==> config.mk <==
export PLATFORM = asap7
export DESIGN_NAME = rst_seq_ctrl
export DESIGN_NICKNAME = d
export VERILOG_FILES = /design/src/rtl/rst_seq_ctrl_pkg.sv /design/src/rtl/sync_bit.sv /design/src/rtl/rst_seq_ctrl.sv
export SDC_FILE = /design/constraint.sdc
export NUM_CORES = 1
export LEC_CHECK = 0
export ABC_AREA = 1
export BUFFER_PORTS_ARGS = -buffer_cell BUFx2_ASAP7_75t_R
export CAP_MARGIN = 20
export CORE_ASPECT_RATIO = 0.75
export CORE_MARGIN = 0.5
export CORE_UTILIZATION = 45
export CORNER = BC
export DETAILED_ROUTE_END_ITERATION = 8
export PLACE_DENSITY_LB_ADDON = 0.08
export SYNTH_ARGS = -nofsm -noshare
export SYNTH_HDL_FRONTEND = slang
export SYNTH_HIERARCHICAL = 1
export SYNTH_MINIMUM_KEEP_SIZE = 0
export SYNTH_SLANG_ARGS = --single-unit
export TNS_END_PERCENT = 50
==> constraint.sdc <==
# times in ps, capacitances in fF
create_clock -name CLK -period 220 [get_ports CLK]
set_input_delay 22 -clock CLK [delete_from_list [all_inputs] [get_ports CLK]]
set_output_delay 22 -clock CLK [all_outputs]
set_load 2 [all_outputs]
==> src/rtl/rst_seq_ctrl_pkg.sv <==
// ----------------------------------------------------------------------------
// rst_seq_ctrl_pkg
// Shared definitions for the reset/run sequencer:
//   - state_e       : 3-bit sequencer state encoding
//   - DEF_*         : default lock-stable and memory-lead cycle counts
//   - LOSS_CNT_W    : width of the saturating lock-loss counter
//   - sat_inc()     : saturating increment for the lock-loss counter
// ----------------------------------------------------------------------------
package rst_seq_ctrl_pkg;

  typedef enum logic [2:0] {
    ST_WAIT_LOCK = 3'd0,
    ST_MEM_REL   = 3'd1,
    ST_RUN       = 3'd2,
    ST_SOFT      = 3'd3,
    ST_LOCK_LOST = 3'd4
  } state_e;

  localparam int DEF_LOCK_STABLE_CYCLES = 1024;
  localparam int DEF_MEM_LEAD_CYCLES    = 16;
  localparam int LOSS_CNT_W             = 8;

  // Holds at all-ones instead of wrapping, so a storm of lock losses
  // never reads back as a small number.
  function automatic logic [LOSS_CNT_W-1:0] sat_inc(input logic [LOSS_CNT_W-1:0] v);
    if (v == {LOSS_CNT_W{1'b1}}) begin
      return v;
    end
    return v + LOSS_CNT_W'(1);
  endfunction

endpackage

==> src/rtl/sync_bit.sv <==
// ----------------------------------------------------------------------------
// sync_bit
// Single-bit synchroniser: STAGES-deep flop chain clocked on clk, cleared to
// 0 by the synchronous active-high rst.
// Ports:
//   clk  in  clock
//   rst  in  synchronous active-high reset (chain clears to 0)
//   d    in  asynchronous input
//   q    out synchronised output (STAGES cycles of latency)
// ----------------------------------------------------------------------------
module sync_bit #(
  parameter int STAGES = 2
) (
  input  logic clk,
  input  logic rst,
  input  logic d,
  output logic q
);

  logic [STAGES-1:0] chain;

  always_ff @(posedge clk) begin
    if (rst) begin
      chain <= '0;
    end else begin
      chain <= {chain[STAGES-2:0], d};
    end
  end

  assign q = chain[STAGES-1];

endmodule

==> src/rtl/rst_seq_ctrl.sv <==
// ----------------------------------------------------------------------------
// rst_seq_ctrl
// Reset/run sequencer placed right after the clock/reset generator. It waits
// for both DCM locks to be stably high, releases the memory reset, then the
// CPU reset, then enables the CPU clock. Lock loss, soft reset and halt are
// handled here.
//
// Optional feature (macro CPU_STEP_EN): adds step_mode / step_btn so the CPU
// can be single-stepped in RUN, one cpu_ce pulse per step_btn rising edge.
//
// Ports:
//   CLK            in   clock, everything on the rising edge
//   RST            in   synchronous active-high reset
//   cclk_locked    in   CPU-clock DCM lock (asynchronous)
//   mclk_locked    in   memory-clock DCM lock (asynchronous)
//   soft_rst_req   in   one-cycle request for a CPU-only reset
//   halt_req       in   level, stalls the CPU while high
//   step_mode      in   (CPU_STEP_EN) single-step mode select
//   step_btn       in   (CPU_STEP_EN) asynchronous step button
//   mrst           out  memory reset, active-high
//   crst           out  CPU reset, active-high
//   cpu_ce         out  CPU clock enable
//   sys_ready      out  high only in RUN
//   lock_err       out  sticky lock-loss flag
//   lock_loss_cnt  out  saturating lock-loss event count
//   state_dbg      out  current sequencer state (state_e encoding)
//
// Request semantics: soft_rst_req is a single-cycle strobe with no ready
// return; it is acted on only in the cycle it is seen while in RUN, and is
// dropped in every other state.
// ----------------------------------------------------------------------------
module rst_seq_ctrl
  import rst_seq_ctrl_pkg::*;
#(
  parameter int LOCK_STABLE_CYCLES = DEF_LOCK_STABLE_CYCLES,
  parameter int MEM_LEAD_CYCLES    = DEF_MEM_LEAD_CYCLES,
  parameter int CNT_W              = 16,
  parameter int SYNC_STAGES        = 2
) (
  input  logic                  CLK,
  input  logic                  RST,
  input  logic                  cclk_locked,
  input  logic                  mclk_locked,
  input  logic                  soft_rst_req,
  input  logic                  halt_req,
`ifdef CPU_STEP_EN
  input  logic                  step_mode,
  input  logic                  step_btn,
`endif
  output logic                  mrst,
  output logic                  crst,
  output logic                  cpu_ce,
  output logic                  sys_ready,
  output logic                  lock_err,
  output logic [LOSS_CNT_W-1:0] lock_loss_cnt,
  output logic [2:0]            state_dbg
);

  localparam logic [CNT_W-1:0] LOCK_LAST = CNT_W'(LOCK_STABLE_CYCLES - 1);
  localparam logic [CNT_W-1:0] LEAD_LAST = CNT_W'(MEM_LEAD_CYCLES - 1);

  // --------------------------------------------------------------------------
  // Lock synchronisers
  // --------------------------------------------------------------------------
  logic cclk_lock_s;
  logic mclk_lock_s;
  logic lock_ok;

  sync_bit #(.STAGES(SYNC_STAGES)) u_sync_cclk (
    .clk (CLK),
    .rst (RST),
    .d   (cclk_locked),
    .q   (cclk_lock_s)
  );

  sync_bit #(.STAGES(SYNC_STAGES)) u_sync_mclk (
    .clk (CLK),
    .rst (RST),
    .d   (mclk_locked),
    .q   (mclk_lock_s)
  );

  assign lock_ok = cclk_lock_s & mclk_lock_s;

  // --------------------------------------------------------------------------
  // Single-step qualifier
  // --------------------------------------------------------------------------
  logic step_ok;

`ifdef CPU_STEP_EN
  logic step_s;
  logic step_prev;
  logic step_edge;

  sync_bit #(.STAGES(SYNC_STAGES)) u_sync_step (
    .clk (CLK),
    .rst (RST),
    .d   (step_btn),
    .q   (step_s)
  );

  always_ff @(posedge CLK) begin
    if (RST) begin
      step_prev <= 1'b0;
    end else begin
      step_prev <= step_s;
    end
  end

  assign step_edge = step_s & ~step_prev;
  assign step_ok   = ~step_mode | step_edge;
`else
  assign step_ok = 1'b1;
`endif

  // --------------------------------------------------------------------------
  // Sequencer FSM
  // --------------------------------------------------------------------------
  state_e           state;
  state_e           state_d;
  logic [CNT_W-1:0] cnt;
  logic [CNT_W-1:0] cnt_d;
  logic             loss_evt;

  always_ff @(posedge CLK) begin
    if (RST) begin
      state <= ST_WAIT_LOCK;
      cnt   <= '0;
    end else begin
      state <= state_d;
      cnt   <= cnt_d;
    end
  end

  // Priority inside each state: lock loss, then soft reset. RST sits above
  // both in the register process. halt_req only touches cpu_ce.
  always_comb begin
    state_d  = state;
    cnt_d    = cnt;
    loss_evt = 1'b0;
    case (state)
      ST_WAIT_LOCK: begin
        // Losing lock here just restarts the stability window; the system
        // was never released, so it is not an error.
        if (!lock_ok) begin
          cnt_d = '0;
        end else if (cnt == LOCK_LAST) begin
          state_d = ST_MEM_REL;
          cnt_d   = '0;
        end else begin
          cnt_d = cnt + CNT_W'(1);
        end
      end
      ST_MEM_REL: begin
        if (!lock_ok) begin
          state_d  = ST_LOCK_LOST;
          cnt_d    = '0;
          loss_evt = 1'b1;
        end else if (cnt == LEAD_LAST) begin
          state_d = ST_RUN;
          cnt_d   = '0;
        end else begin
          cnt_d = cnt + CNT_W'(1);
        end
      end
      ST_RUN: begin
        cnt_d = '0;
        if (!lock_ok) begin
          state_d  = ST_LOCK_LOST;
          loss_evt = 1'b1;
        end else if (soft_rst_req) begin
          state_d = ST_SOFT;
        end
      end
      ST_SOFT: begin
        // A fresh soft_rst_req here is ignored: the pulse length is fixed.
        if (!lock_ok) begin
          state_d  = ST_LOCK_LOST;
          cnt_d    = '0;
          loss_evt = 1'b1;
        end else if (cnt == LEAD_LAST) begin
          state_d = ST_RUN;
          cnt_d   = '0;
        end else begin
          cnt_d = cnt + CNT_W'(1);
        end
      end
      ST_LOCK_LOST: begin
        state_d = ST_WAIT_LOCK;
        cnt_d   = '0;
      end
      default: begin
        // Corrupted state: force everything back into reset and start over.
        state_d = ST_LOCK_LOST;
        cnt_d   = '0;
      end
    endcase
  end

  // --------------------------------------------------------------------------
  // Registered outputs, decoded from the next state so they change on the
  // same edge the state does. mrst is only low in the released states, and
  // crst is only low in RUN, so crst=0 always implies mrst=0.
  // --------------------------------------------------------------------------
  logic mem_released_d;
  logic run_d;

  assign mem_released_d = (state_d == ST_MEM_REL) || (state_d == ST_RUN) ||
                          (state_d == ST_SOFT);
  assign run_d          = (state_d == ST_RUN);

  always_ff @(posedge CLK) begin
    if (RST) begin
      mrst          <= 1'b1;
      crst          <= 1'b1;
      cpu_ce        <= 1'b0;
      sys_ready     <= 1'b0;
      lock_err      <= 1'b0;
      lock_loss_cnt <= '0;
    end else begin
      mrst      <= ~mem_released_d;
      crst      <= ~run_d;
      cpu_ce    <= run_d & ~halt_req & step_ok;
      sys_ready <= run_d;
      if (loss_evt) begin
        lock_err      <= 1'b1;
        lock_loss_cnt <= sat_inc(lock_loss_cnt);
      end
    end
  end

  assign state_dbg = state;

endmodule

==> results of run 1 <==
## metal layers
layer	part of all wire, %	up-vias	track usage, %
M6	0	0	0
M2	48	765	16.6
M4	7.2	13	2.34
M3	41	49	11.2
M7	0	-	0
M1	-	681	-
M5	2.8	0	2.17
## sequential cells by signal (all words and copies together) (netlist names)
signal / count
mrst: 1
state_dbg: 3
sys_ready: 1
cnt: 16
crst: 1
cpu_ce: 1
lock_loss_cnt: 8
u_sync_cclk/chain: 2
lock_err: 1
u_sync_mclk/chain: 2
## cell type report
class / count / area, um^2
multi-input combinational: 126 / 14.5
sequential: 36 / 10.5
fill: 319 / 26.7
inverter: 40 / 1.90
clock buffer: 8 / 0.627
tap: 48 / 1.40
timing repair buffer: 28 / 2.10
## through the flow
stage / std cells / setup WS (ps) / total power, mW / hold WS (ps) / utilization (%)
global route: 286 / 17.0 / 0.402 / 1.71 / 53.7
global placement: 275 / 29.8 / 0.268 / 34.1 / 52.2
floorplan: 204 / 36.6 / 0.264 / 16.5 / -
finish: 286 / 27.3 / 0.390 / 3.83 / 53.7
detailed placement: 275 / 26.3 / 0.268 / 34.1 / 52.2
CTS: 286 / 27.2 / 0.395 / 2.77 / 53.7
## cell usage after synthesis
master,instances
DFFHQNx1_ASAP7_75t_R,36
NAND2x1_ASAP7_75t_R,16
AO21x1_ASAP7_75t_R,5
BUFx12f_ASAP7_75t_R,1
OA21x2_ASAP7_75t_R,7
NOR2x2_ASAP7_75t_R,12
OR2x2_ASAP7_75t_R,1
BUFx3_ASAP7_75t_R,1
NOR3x2_ASAP7_75t_R,1
AOI21x1_ASAP7_75t_R,12
NOR3x1_ASAP7_75t_R,6
OR4x1_ASAP7_75t_R,1
AND2x2_ASAP7_75t_R,6
INVx4_ASAP7_75t_R,1
NAND3x2_ASAP7_75t_R,1
INVx1_ASAP7_75t_R,33
INVx2_ASAP7_75t_R,5
INVx3_ASAP7_75t_R,1
OAI21x1_ASAP7_75t_R,5
NAND3x1_ASAP7_75t_R,3
NAND2x2_ASAP7_75t_R,4
AND3x1_ASAP7_75t_R,2
XNOR2x2_ASAP7_75t_R,4
XOR2x2_ASAP7_75t_R,7
AND4x1_ASAP7_75t_R,1
OA211x2_ASAP7_75t_R,1
NOR2x1_ASAP7_75t_R,31
## power by group
| part | switching [mW] | internal, mW | total (mW) |
|---|---|---|---|
| Sequential | 0.000783 | 0.246 | 0.246 |
| Clock | 0.0783 | 0.0530 | 0.131 |
| Combinational | 0.00672 | 0.00594 | 0.0127 |
| Total | 0.0858 | 0.305 | 0.390 |
## cell families (layout without fill, tap and decap cells)
group | Yosys count | count (layout)
buffers and inverters | 42 | 76
AND/OR/NAND/NOR | 85 | 85
AO/OA/AOI/OAI | 30 | 30
flip-flops | 36 | 36
XOR/XNOR | 11 | 11
## worst paths after layout
| check | depth (start not counted) | end | slack, ps |
|---|---|---|---|
| worst min-delay path | 3 | cpu_ce$_SDFF_PP0_ | 4 |
| worst max-delay path | 8 | cnt[6]$_SDFF_PP0_ | 27 |
| worst min register to register | 1 | u_sync_cclk/chain[1]$_SDFF_PP0_ | 37 |
| worst max register to register | 8 | cnt[6]$_SDFF_PP0_ | 27 |
## worst max-delay path: cells and delay by family, from the launching register on
| kind | cells | cell delay, ps |
|---|---|---|
| buffers and inverters | 1 | 29 |
| DFF | 1 | 54 |
| AOI/OAI and AO/OA | 2 | 33 |
| and+or+nand+nor | 5 | 65 |
## what timing repair did
action                                 in CTS  in global routing
endpoints found under the hold margin       3                  0
setup buffers                               0                  0
hold buffers                                3                  0
==> results.sh, run 1 <==
export IMPL_area_of_all_placed_cells_without_fillers_um2=31.0
export IMPL_insertedDiodeCount=0
export IMPL_peakVddDrop_mv=3.07
export IMPL_worst_setup_path_type="flip-flop to flip-flop"
export IMPL_port_buffer_count=21
export IMPL_synth_distinct_cells=27
export IMPL_largest_driver_fanout_on_the_critical_path=8
export IMPL_io_pins=22
export IMPL_power_leakage_nw=18.6
export IMPL_rsz_0062_raised_after_global_routing="false"
export IMPL_post_dp_hpwl_um=302
export IMPL_status="finished clean"
export IMPL_timing_critical_path_cells="NAND2x2 > NOR2x2 > NAND2x2 > NOR2x1 > AOI21x1 > OAI21x1 > BUFx3 > NOR2x1"
export IMPL_routabilityCongestion=0.528
export IMPL_clock_input_transition_at_the_sequential_cells_of_the_worst_setup_and_hold_paths_ps=23
export IMPL_core_region_area_um2=57.7
export IMPL_worstMarginPinSlew_ps=63.4
export IMPL_grt_start_max_net_pins=12
export IMPL_post_synth_and_or_nand_nor_area_fraction_pct=34.8
export IMPL_final_layout_size_suffix_gt1_share_pct=36.6
export IMPL_grt_use_total_pct=6.59
export IMPL_setup_total_negative_slack_ps=0
export IMPL_via_density=5.27
export IMPL_maxCapViolations=0
export IMPL_drc_errors=0
export IMPL_synthAdderAreaFrac_pct=0
export IMPL_layout_cells_most_common="DFFHQNx1_ASAP7_75t_R"
export IMPL_synth_largest_area_cell="DFFHQNx1_ASAP7_75t_R"
export IMPL_initial_core_util_pct=47.1
export IMPL_postSynthNetCount=210
export IMPL_fin_skew_ps=3.30
export IMPL_ctsLongestPathBuffers=2
export IMPL_final_period_minus_worst_setup_slack_ps=193
export IMPL_worst_endpoint_required_ps=249
export IMPL_number_of_global_route_vias_before_repair=1497
export IMPL_clock_tree_from_tritoncts="done"
export IMPL_cpPeakStageDelay_ps=54
export IMPL_wirelength_um=360
export IMPL_synth_compound_area_share_pct=11.9
export IMPL_clk_insertion_delay_late_ps=38
export IMPL_synth_ff_latch_count=36
export IMPL_clock_sink_count=36
export IMPL_p_per_area_nw_per_um2=12600
export IMPL_critPathCaptureType="flip-flop"
export IMPL_floorplan_die_height_um=7.74
export IMPL_clock_root_buffer="BUFx2_ASAP7_75t_R"
export IMPL_most_common_layout_cells="DFFHQNx1_ASAP7_75t_R (36), INVx1_ASAP7_75t_R (33), NOR2x1_ASAP7_75t_R (31), BUFx2_ASAP7_75t_R (31), NAND2x1_ASAP7_75t_R (16)"
export IMPL_placement_cell_area_um2=30.2
export IMPL_min_delay_path_class="primary input to flip-flop"
export IMPL_timing_fmax_mhz=5190
export IMPL_area_growth_pct=13.9
export IMPL_drt_pass1_iter_count=2
export IMPL_overflow=0
export IMPL_dr_first_iter_drc_count=18
export IMPL_m2Wirelength_um=174
export IMPL_fp_row_count=24
export IMPL_finalSetupViolCount=0
export IMPL_synthesis_area_um2=27.2
export IMPL_htreeDepth=2
export IMPL_grt_first_pass_wirelength_um=630
export IMPL_die_width_um=9.98
export IMPL_avgRoutedWirePerCell_um=1.26
export IMPL_worst_r2r_startpoint="cnt[12]$_SDFF_PP0_"
export IMPL_netlist_area_leader_share_pct=38.6
export IMPL_syn_mean_instance_area_um2=0.133
export IMPL_design_die_area_um2=77.2
export IMPL_crit_start="cnt[12]$_SDFF_PP0_"
export IMPL_worstPathArrival_ps=222
export IMPL_syn_inst=204
export IMPL_slew_limit_headroom_pct=80.2
export IMPL_setup_worst_path_start_class="flip-flop"
export IMPL_final_nets=243
export IMPL_finalMaxSlewViolations=0
export IMPL_num_vias=1508
export IMPL_yosys_warnings=34
export IMPL_cts_buffers=5
export IMPL_detailroute_wirelength_m3_um=149
export IMPL_worst_path_max_delay_cell="DFFHQNx1_ASAP7_75t_R"
export IMPL_cts_repair_resizes=0
export IMPL_seq_area_frac_synth_pct=38.6
export IMPL_hold_violations=0
export IMPL_post_route_period_util_pct=87.6
export IMPL_hold_start="halt_req"
export IMPL_antenna_violating_nets_post_route=0
export IMPL_yosys_top_cells_area="DFFHQNx1_ASAP7_75t_R (39%), NOR2x1_ASAP7_75t_R (10%), NOR2x2_ASAP7_75t_R (6.4%), INVx1_ASAP7_75t_R (5.3%), AOI21x1_ASAP7_75t_R (5.1%)"
export IMPL_largest_family_of_logic_cells_by_synthesized_area="simple AND/OR/NAND/NOR gates"
export IMPL_synth_xor_area_share_pct=6.48
export IMPL_wl_m4_um=26
Note: power is estimated with default switching activity, not from simulation.
==> run 2: changes to the inputs <==
--- a/config.mk
+++ b/config.mk
@@ -13,7 +13,7 @@
 export CORE_UTILIZATION = 45
 export CORNER = BC
 export DETAILED_ROUTE_END_ITERATION = 8
-export PLACE_DENSITY_LB_ADDON = 0.08
+export PLACE_DENSITY = 0.7
 export SYNTH_ARGS = -nofsm -noshare
 export SYNTH_HDL_FRONTEND = slang
 export SYNTH_HIERARCHICAL = 1
==> results.sh, run 2 (synthesis results as in run 1) <==
export IMPL_final_layout_size_suffix_gt1_share_pct=36.6
export IMPL_die_width_um=9.98
export IMPL_htreeDepth=2
export IMPL_fillCellCount=303
export IMPL_final_nets=243
export IMPL_p_per_area_nw_per_um2=15000
export IMPL_worst_path_max_delay_cell="DFFHQNx1_ASAP7_75t_R"
export IMPL_via_density=5.36
export IMPL_final_cell_count_no_fill=286
export IMPL_port_buffer_count=21
export IMPL_worstMarginPinSlew_ps=61.6
export IMPL_fp_row_count=24
export IMPL_design_die_area_um2=77.2
export IMPL_clk_insertion_delay_late_ps=39
export IMPL_cts_buffers=5
export IMPL_layout_cells_most_common="DFFHQNx1_ASAP7_75t_R"
export IMPL_grt_util_m2_pct=17.1
export IMPL_critPathCaptureType="flip-flop"
export IMPL_clock_input_transition_at_the_sequential_cells_of_the_worst_setup_and_hold_paths_ps=25
export IMPL_peakVddDrop_mv=5.35
export IMPL_setup_worst_path_start_class="flip-flop"
export IMPL_dr_first_iter_drc_count=10
export IMPL_timing_critical_path_cells="NAND2x2 > NOR2x2 > NAND2x2 > NOR2x1 > AOI21x1 > OAI21x1 > BUFx3 > AOI21x1"
export IMPL_post_dp_hpwl_um=274
export IMPL_drc_errors=0
export IMPL_m4_usage_pct=2.07
export IMPL_clock_root_buffer="BUFx2_ASAP7_75t_R"
export IMPL_combPwrFrac_pct=2.8
export IMPL_multi_input_comb_area_um2=14.5
export IMPL_placement_cell_area_um2=30.0
export IMPL_slew_limit_headroom_pct=80.7
export IMPL_area_of_all_placed_cells_without_fillers_um2=31.4
export IMPL_area_growth_pct=15.5
export IMPL_number_of_global_route_vias_before_repair=1390
export IMPL_post_route_period_util_pct=86.8
export IMPL_core_region_area_um2=57.7
export IMPL_worst_setup_path_type="flip-flop to flip-flop"
export IMPL_maxCapViolations=0
export IMPL_power_internal_mw=0.376
export IMPL_min_delay_path_class="primary input to flip-flop"
export IMPL_antenna_violating_nets_post_route=0
export IMPL_p_clk_share_pct=44.9
export IMPL_power_switching_share_pct=20.2
export IMPL_grt_start_max_net_pins=16
export IMPL_drt_pass1_iter_count=3
export IMPL_grt_first_pass_wirelength_um=602
export IMPL_final_period_minus_worst_setup_slack_ps=191
export IMPL_io_pins=22
export IMPL_cpPeakStageDelay_ps=55
export IMPL_finalSetupViolCount=0
export IMPL_avgRoutedWirePerCell_um=1.22
export IMPL_initial_core_util_pct=47.1
export IMPL_hold_violations=0
export IMPL_final_hold_worst_slack_ps=2.21
export IMPL_status="finished clean"
export IMPL_top_usage_layer="M2"
export IMPL_p_seq_share_pct=52.3
export IMPL_post_cts_setup_buffers=0
export IMPL_wirelength_um=349
export IMPL_largest_register="cnt"
export IMPL_floorplan_die_height_um=7.74
export IMPL_largest_register_ffs=16
export IMPL_worstPathArrival_ps=218
export IMPL_register_area_um2=10.5
export IMPL_rsz_0062_raised_after_global_routing="false"
export IMPL_clock_tree_from_tritoncts="done"
export IMPL_largest_driver_fanout_on_the_critical_path=15
export IMPL_placed_cells=273
export IMPL_clock_sink_count=36
export IMPL_worst_endpoint_required_ps=247
export IMPL_fin_skew_ps=3.57
export IMPL_finalMaxSlewViolations=0
export IMPL_setup_total_negative_slack_ps=0
export IMPL_num_vias=1534
export IMPL_overflow=0
export IMPL_grt_util_m3_pct=9.25
export IMPL_routabilityCongestion=0.533
export IMPL_power_leakage_nw=18.9
export IMPL_most_common_layout_cells="DFFHQNx1_ASAP7_75t_R (36), INVx1_ASAP7_75t_R (33), NOR2x1_ASAP7_75t_R (31), BUFx2_ASAP7_75t_R (31), NAND2x1_ASAP7_75t_R (16)"
export IMPL_ctsLongestPathBuffers=2
export IMPL_power_switching_mw=0.0953
export IMPL_timing_fmax_mhz=5240
export IMPL_insertedDiodeCount=0
export IMPL_grt_use_total_pct=6.27
## run 2: changes by cell type in the layout (fill, tap and decap cells not counted), sizes merged
cell / delta
BUF: -1
INV: +1
## run 2: critical path: cells and delay by family, from the launching register on
| kind | cells | cell delay (ps) |
|---|---|---|
| buf+inv | 1 | 27 |
| simple gates | 4 | 56 |
| flops | 1 | 55 |
| compound gates | 3 | 35 |
## run 2: area by class of cell
class | count | area share [%]
Clock buffer | 7 | 3.29
Clock inverter | 1 | 0.232
Inverter | 40 | 6.03
Multi-Input combinational cell | 126 | 46.0
Sequential cell | 36 | 33.4
Tap cell | 48 | 4.45
Timing Repair Buffer | 28 | 6.58
## run 2: worst paths after layout
check        depth (start not counted)                              end                            start  slack, ps
min                                  3                cpu_ce$_SDFF_PP0_                         halt_req          2
max reg2reg                          8               cnt[15]$_SDFF_PP0_               cnt[12]$_SDFF_PP0_         29
max                                  8               cnt[15]$_SDFF_PP0_               cnt[12]$_SDFF_PP0_         29
min reg2reg                          1  u_sync_cclk/chain[1]$_SDFF_PP0_  u_sync_cclk/chain[0]$_SDFF_PP0_         34
## run 2: power by group through the flow
| stage | Combinational, mW | Clock, mW | Sequential, mW |
|---|---|---|---|
| floorplan | 0.00761 | 0 | 0.257 |
| global placement | 0.0115 | 0 | 0.257 |
| finish | 0.0134 | 0.212 | 0.247 |
| detailed placement | 0.0115 | 0 | 0.257 |
| global route | 0.0139 | 0.223 | 0.247 |
| CTS | 0.0127 | 0.215 | 0.247 |
## run 2: timing repair
item	CTS	global route
hold endpoints to repair	3	2
resized for setup	0	0
hold buffers	3	2
## run 2: per-layer routing
layer,wire length (um),up-vias,part of all wire [%]
M3,138,40,40
M2,182,794,52
M4,16,19,4.6
M1,-,681,-
M6,0,0,0
M5,12,0,3.4
M7,0,-,0
## run 2: per-stage QoR
step,setup slack [ps],total power [mW],util (%)
after floorplan,36.6,0.264,-
after global placement,29.8,0.268,51.9
after detailed placement,29.1,0.268,51.9
after CTS,30.2,0.474,54.2
after global routing,22.4,0.483,54.5
final,29.0,0.472,54.5
==> run 3: changes to the inputs <==
--- a/config.mk
+++ b/config.mk
@@ -7,13 +7,13 @@
 export LEC_CHECK = 0
 export ABC_AREA = 1
 export BUFFER_PORTS_ARGS = -buffer_cell BUFx2_ASAP7_75t_R
-export CAP_MARGIN = 20
 export CORE_ASPECT_RATIO = 0.75
 export CORE_MARGIN = 0.5
 export CORE_UTILIZATION = 45
 export CORNER = BC
 export DETAILED_ROUTE_END_ITERATION = 8
-export PLACE_DENSITY = 0.7
+export PLACE_DENSITY = 0.73
+export RECOVER_POWER = 25
 export SYNTH_ARGS = -nofsm -noshare
 export SYNTH_HDL_FRONTEND = slang
 export SYNTH_HIERARCHICAL = 1
==> results.sh, run 3 (synthesis results as in run 1) <==
export IMPL_via_density=5.54
export IMPL_post_dp_hpwl_um=270
export IMPL_power_switching_share_pct=22.4
export IMPL_clock_root_buffer="BUFx2_ASAP7_75t_R"
export IMPL_status="finished clean"
export IMPL_timing_fmax_mhz=5190
export IMPL_design_die_area_um2=77.2
export IMPL_routabilityCongestion=0.528
export IMPL_rsz_0062_raised_after_global_routing="false"
export IMPL_grt_first_pass_wirelength_um=603
export IMPL_cts_buffers=5
export IMPL_clock_sink_count=36
export IMPL_fp_row_count=24
export IMPL_drc_errors=0
export IMPL_die_width_um=9.98
export IMPL_multi_input_comb_area_um2=14.5
export IMPL_number_of_global_route_vias_before_repair=1449
export IMPL_min_delay_path_class="primary input to flip-flop"
export IMPL_postLayoutSetupSlackWorst_ps=27.4
export IMPL_wirelength_um=345
export IMPL_grt_start_max_net_pins=16
export IMPL_maxCapViolations=0
export IMPL_combPwrFrac_pct=3.0
export IMPL_clock_tree_from_tritoncts="done"
export IMPL_largest_register="cnt"
export IMPL_antenna_violating_nets_post_route=0
export IMPL_overflow=0
export IMPL_worst_endpoint_required_ps=247
export IMPL_insertedDiodeCount=0
export IMPL_dr_first_iter_drc_count=15
export IMPL_worstMarginPinSlew_ps=61.9
export IMPL_port_buffer_count=21
export IMPL_power_leakage_nw=18.4
export IMPL_setup_worst_path_start_class="flip-flop"
export IMPL_power_internal_mw=0.321
export IMPL_largest_driver_fanout_on_the_critical_path=15
export IMPL_clk_insertion_delay_late_ps=39
export IMPL_core_region_area_um2=57.7
export IMPL_slew_limit_headroom_pct=80.7
export IMPL_grt_use_total_pct=6.30
export IMPL_final_period_minus_worst_setup_slack_ps=193
export IMPL_finalMaxSlewViolations=0
export IMPL_ctsLongestPathBuffers=2
export IMPL_fillCellCount=282
export IMPL_preCtsSetupSlack_ps=31.9
export IMPL_fin_skew_ps=3.94
export IMPL_clock_input_transition_at_the_sequential_cells_of_the_worst_setup_and_hold_paths_ps=27
export IMPL_floorplan_die_height_um=7.74
export IMPL_most_common_layout_cells="DFFHQNx1_ASAP7_75t_R (36), INVx1_ASAP7_75t_R (35), BUFx2_ASAP7_75t_R (32), NOR2x1_ASAP7_75t_R (31), NAND2x1_ASAP7_75t_R (16)"
export IMPL_finalSetupViolCount=0
export IMPL_htreeDepth=2
export IMPL_p_seq_share_pct=59.5
export IMPL_area_growth_pct=13.8
export IMPL_initial_core_util_pct=47.1
export IMPL_drt_pass1_iter_count=2
export IMPL_worstPathArrival_ps=219
export IMPL_p_per_area_nw_per_um2=13400
export IMPL_p_clk_share_pct=37.4
export IMPL_setup_total_negative_slack_ps=0
export IMPL_final_core_util_pct=53.6
export IMPL_final_layout_size_suffix_gt1_share_pct=35.4
export IMPL_avgRoutedWirePerCell_um=1.21
export IMPL_hold_violations=0
export IMPL_final_nets=242
export IMPL_post_route_period_util_pct=87.6
export IMPL_peakVddDrop_mv=3.25
export IMPL_register_area_um2=10.5
export IMPL_io_pins=22
export IMPL_num_vias=1578
export IMPL_largest_register_ffs=16
export IMPL_worst_setup_path_type="flip-flop to flip-flop"
export IMPL_layout_cells_most_common="DFFHQNx1_ASAP7_75t_R"
export IMPL_critPathCaptureType="flip-flop"
export IMPL_power_switching_mw=0.0926
[run 3: timing repair]
action	in CTS	in global routing
hold buffers	3	2
gates resized for setup	0	0
hold endpoints to repair	3	2
setup buffers	0	0
[run 3: final timing paths]
check | from | to | slack (ps) | cells after the start
worst max register to register | cnt[0]$_SDFF_PP0_ | cnt[15]$_SDFF_PP0_ | 27 | 7
worst min-delay path | halt_req | cpu_ce$_SDFF_PP0_ | 2 | 3
worst min register to register | u_sync_mclk/chain[0]$_SDFF_PP0_ | u_sync_mclk/chain[1]$_SDFF_PP0_ | 36 | 1
worst max-delay path | cnt[0]$_SDFF_PP0_ | cnt[15]$_SDFF_PP0_ | 27 | 7
[run 3: cell type report]
cell class,instances,area share [%]
inverter,40,6.03
sequential,36,33.9
clock buffer,7,2.17
multi-input combinational,126,46.8
clock inverter,1,0.235
tap,48,4.52
timing repair buffer,27,6.40
[run 3: per-stage QoR]
| step | total power, mW | instances | area, um^2 | hold WS [ps] |
|---|---|---|---|---|
| 5_1_grt | 0.425 | 285 | 31.0 | 0.192 |
| 4_1_cts | 0.415 | 283 | 30.9 | 1.32 |
| 3_5_place_dp | 0.267 | 272 | 29.9 | 34.1 |
| 6_report | 0.414 | 285 | 31.0 | 2.17 |
| 3_3_place_gp | 0.267 | 272 | 29.9 | 34.1 |
| 2_1_floorplan | 0.264 | 204 | 27.2 | 16.5 |
[run 3: metal layers]
| layer | wire length, um | GRT usage [%] | up-vias |
|---|---|---|---|
| M3 | 138 | 10.0 | 63 |
| M7 | 0 | 0 | - |
| M6 | 0 | 0 | 0 |
| M1 | - | - | 679 |
| M4 | 20 | 2.13 | 18 |
| M2 | 170 | 15.9 | 818 |
| M5 | 15 | 2.96 | 0 |
[run 3: worst max-delay path, stage by stage, from the launching register on]
cell	delay, ps
DFFHQNx1_ASAP7_75t_R	51
NOR2x2_ASAP7_75t_R	16
NAND2x2_ASAP7_75t_R	21
NOR3x2_ASAP7_75t_R	19
AOI21x1_ASAP7_75t_R	15
OAI21x1_ASAP7_75t_R	8
BUFx3_ASAP7_75t_R	28
AOI21x1_ASAP7_75t_R	15
[run 3: power groups by stage]
| stage | sequential (mW) | combinational (mW) | clock (mW) |
|---|---|---|---|
| 2_1_floorplan | 0.257 | 0.00761 | 0 |
| 3_3_place_gp | 0.257 | 0.0109 | 0 |
| 3_5_place_dp | 0.257 | 0.0109 | 0 |
| 4_1_cts | 0.246 | 0.0121 | 0.157 |
| 5_1_grt | 0.247 | 0.0132 | 0.165 |
| 6_report | 0.246 | 0.0126 | 0.155 |
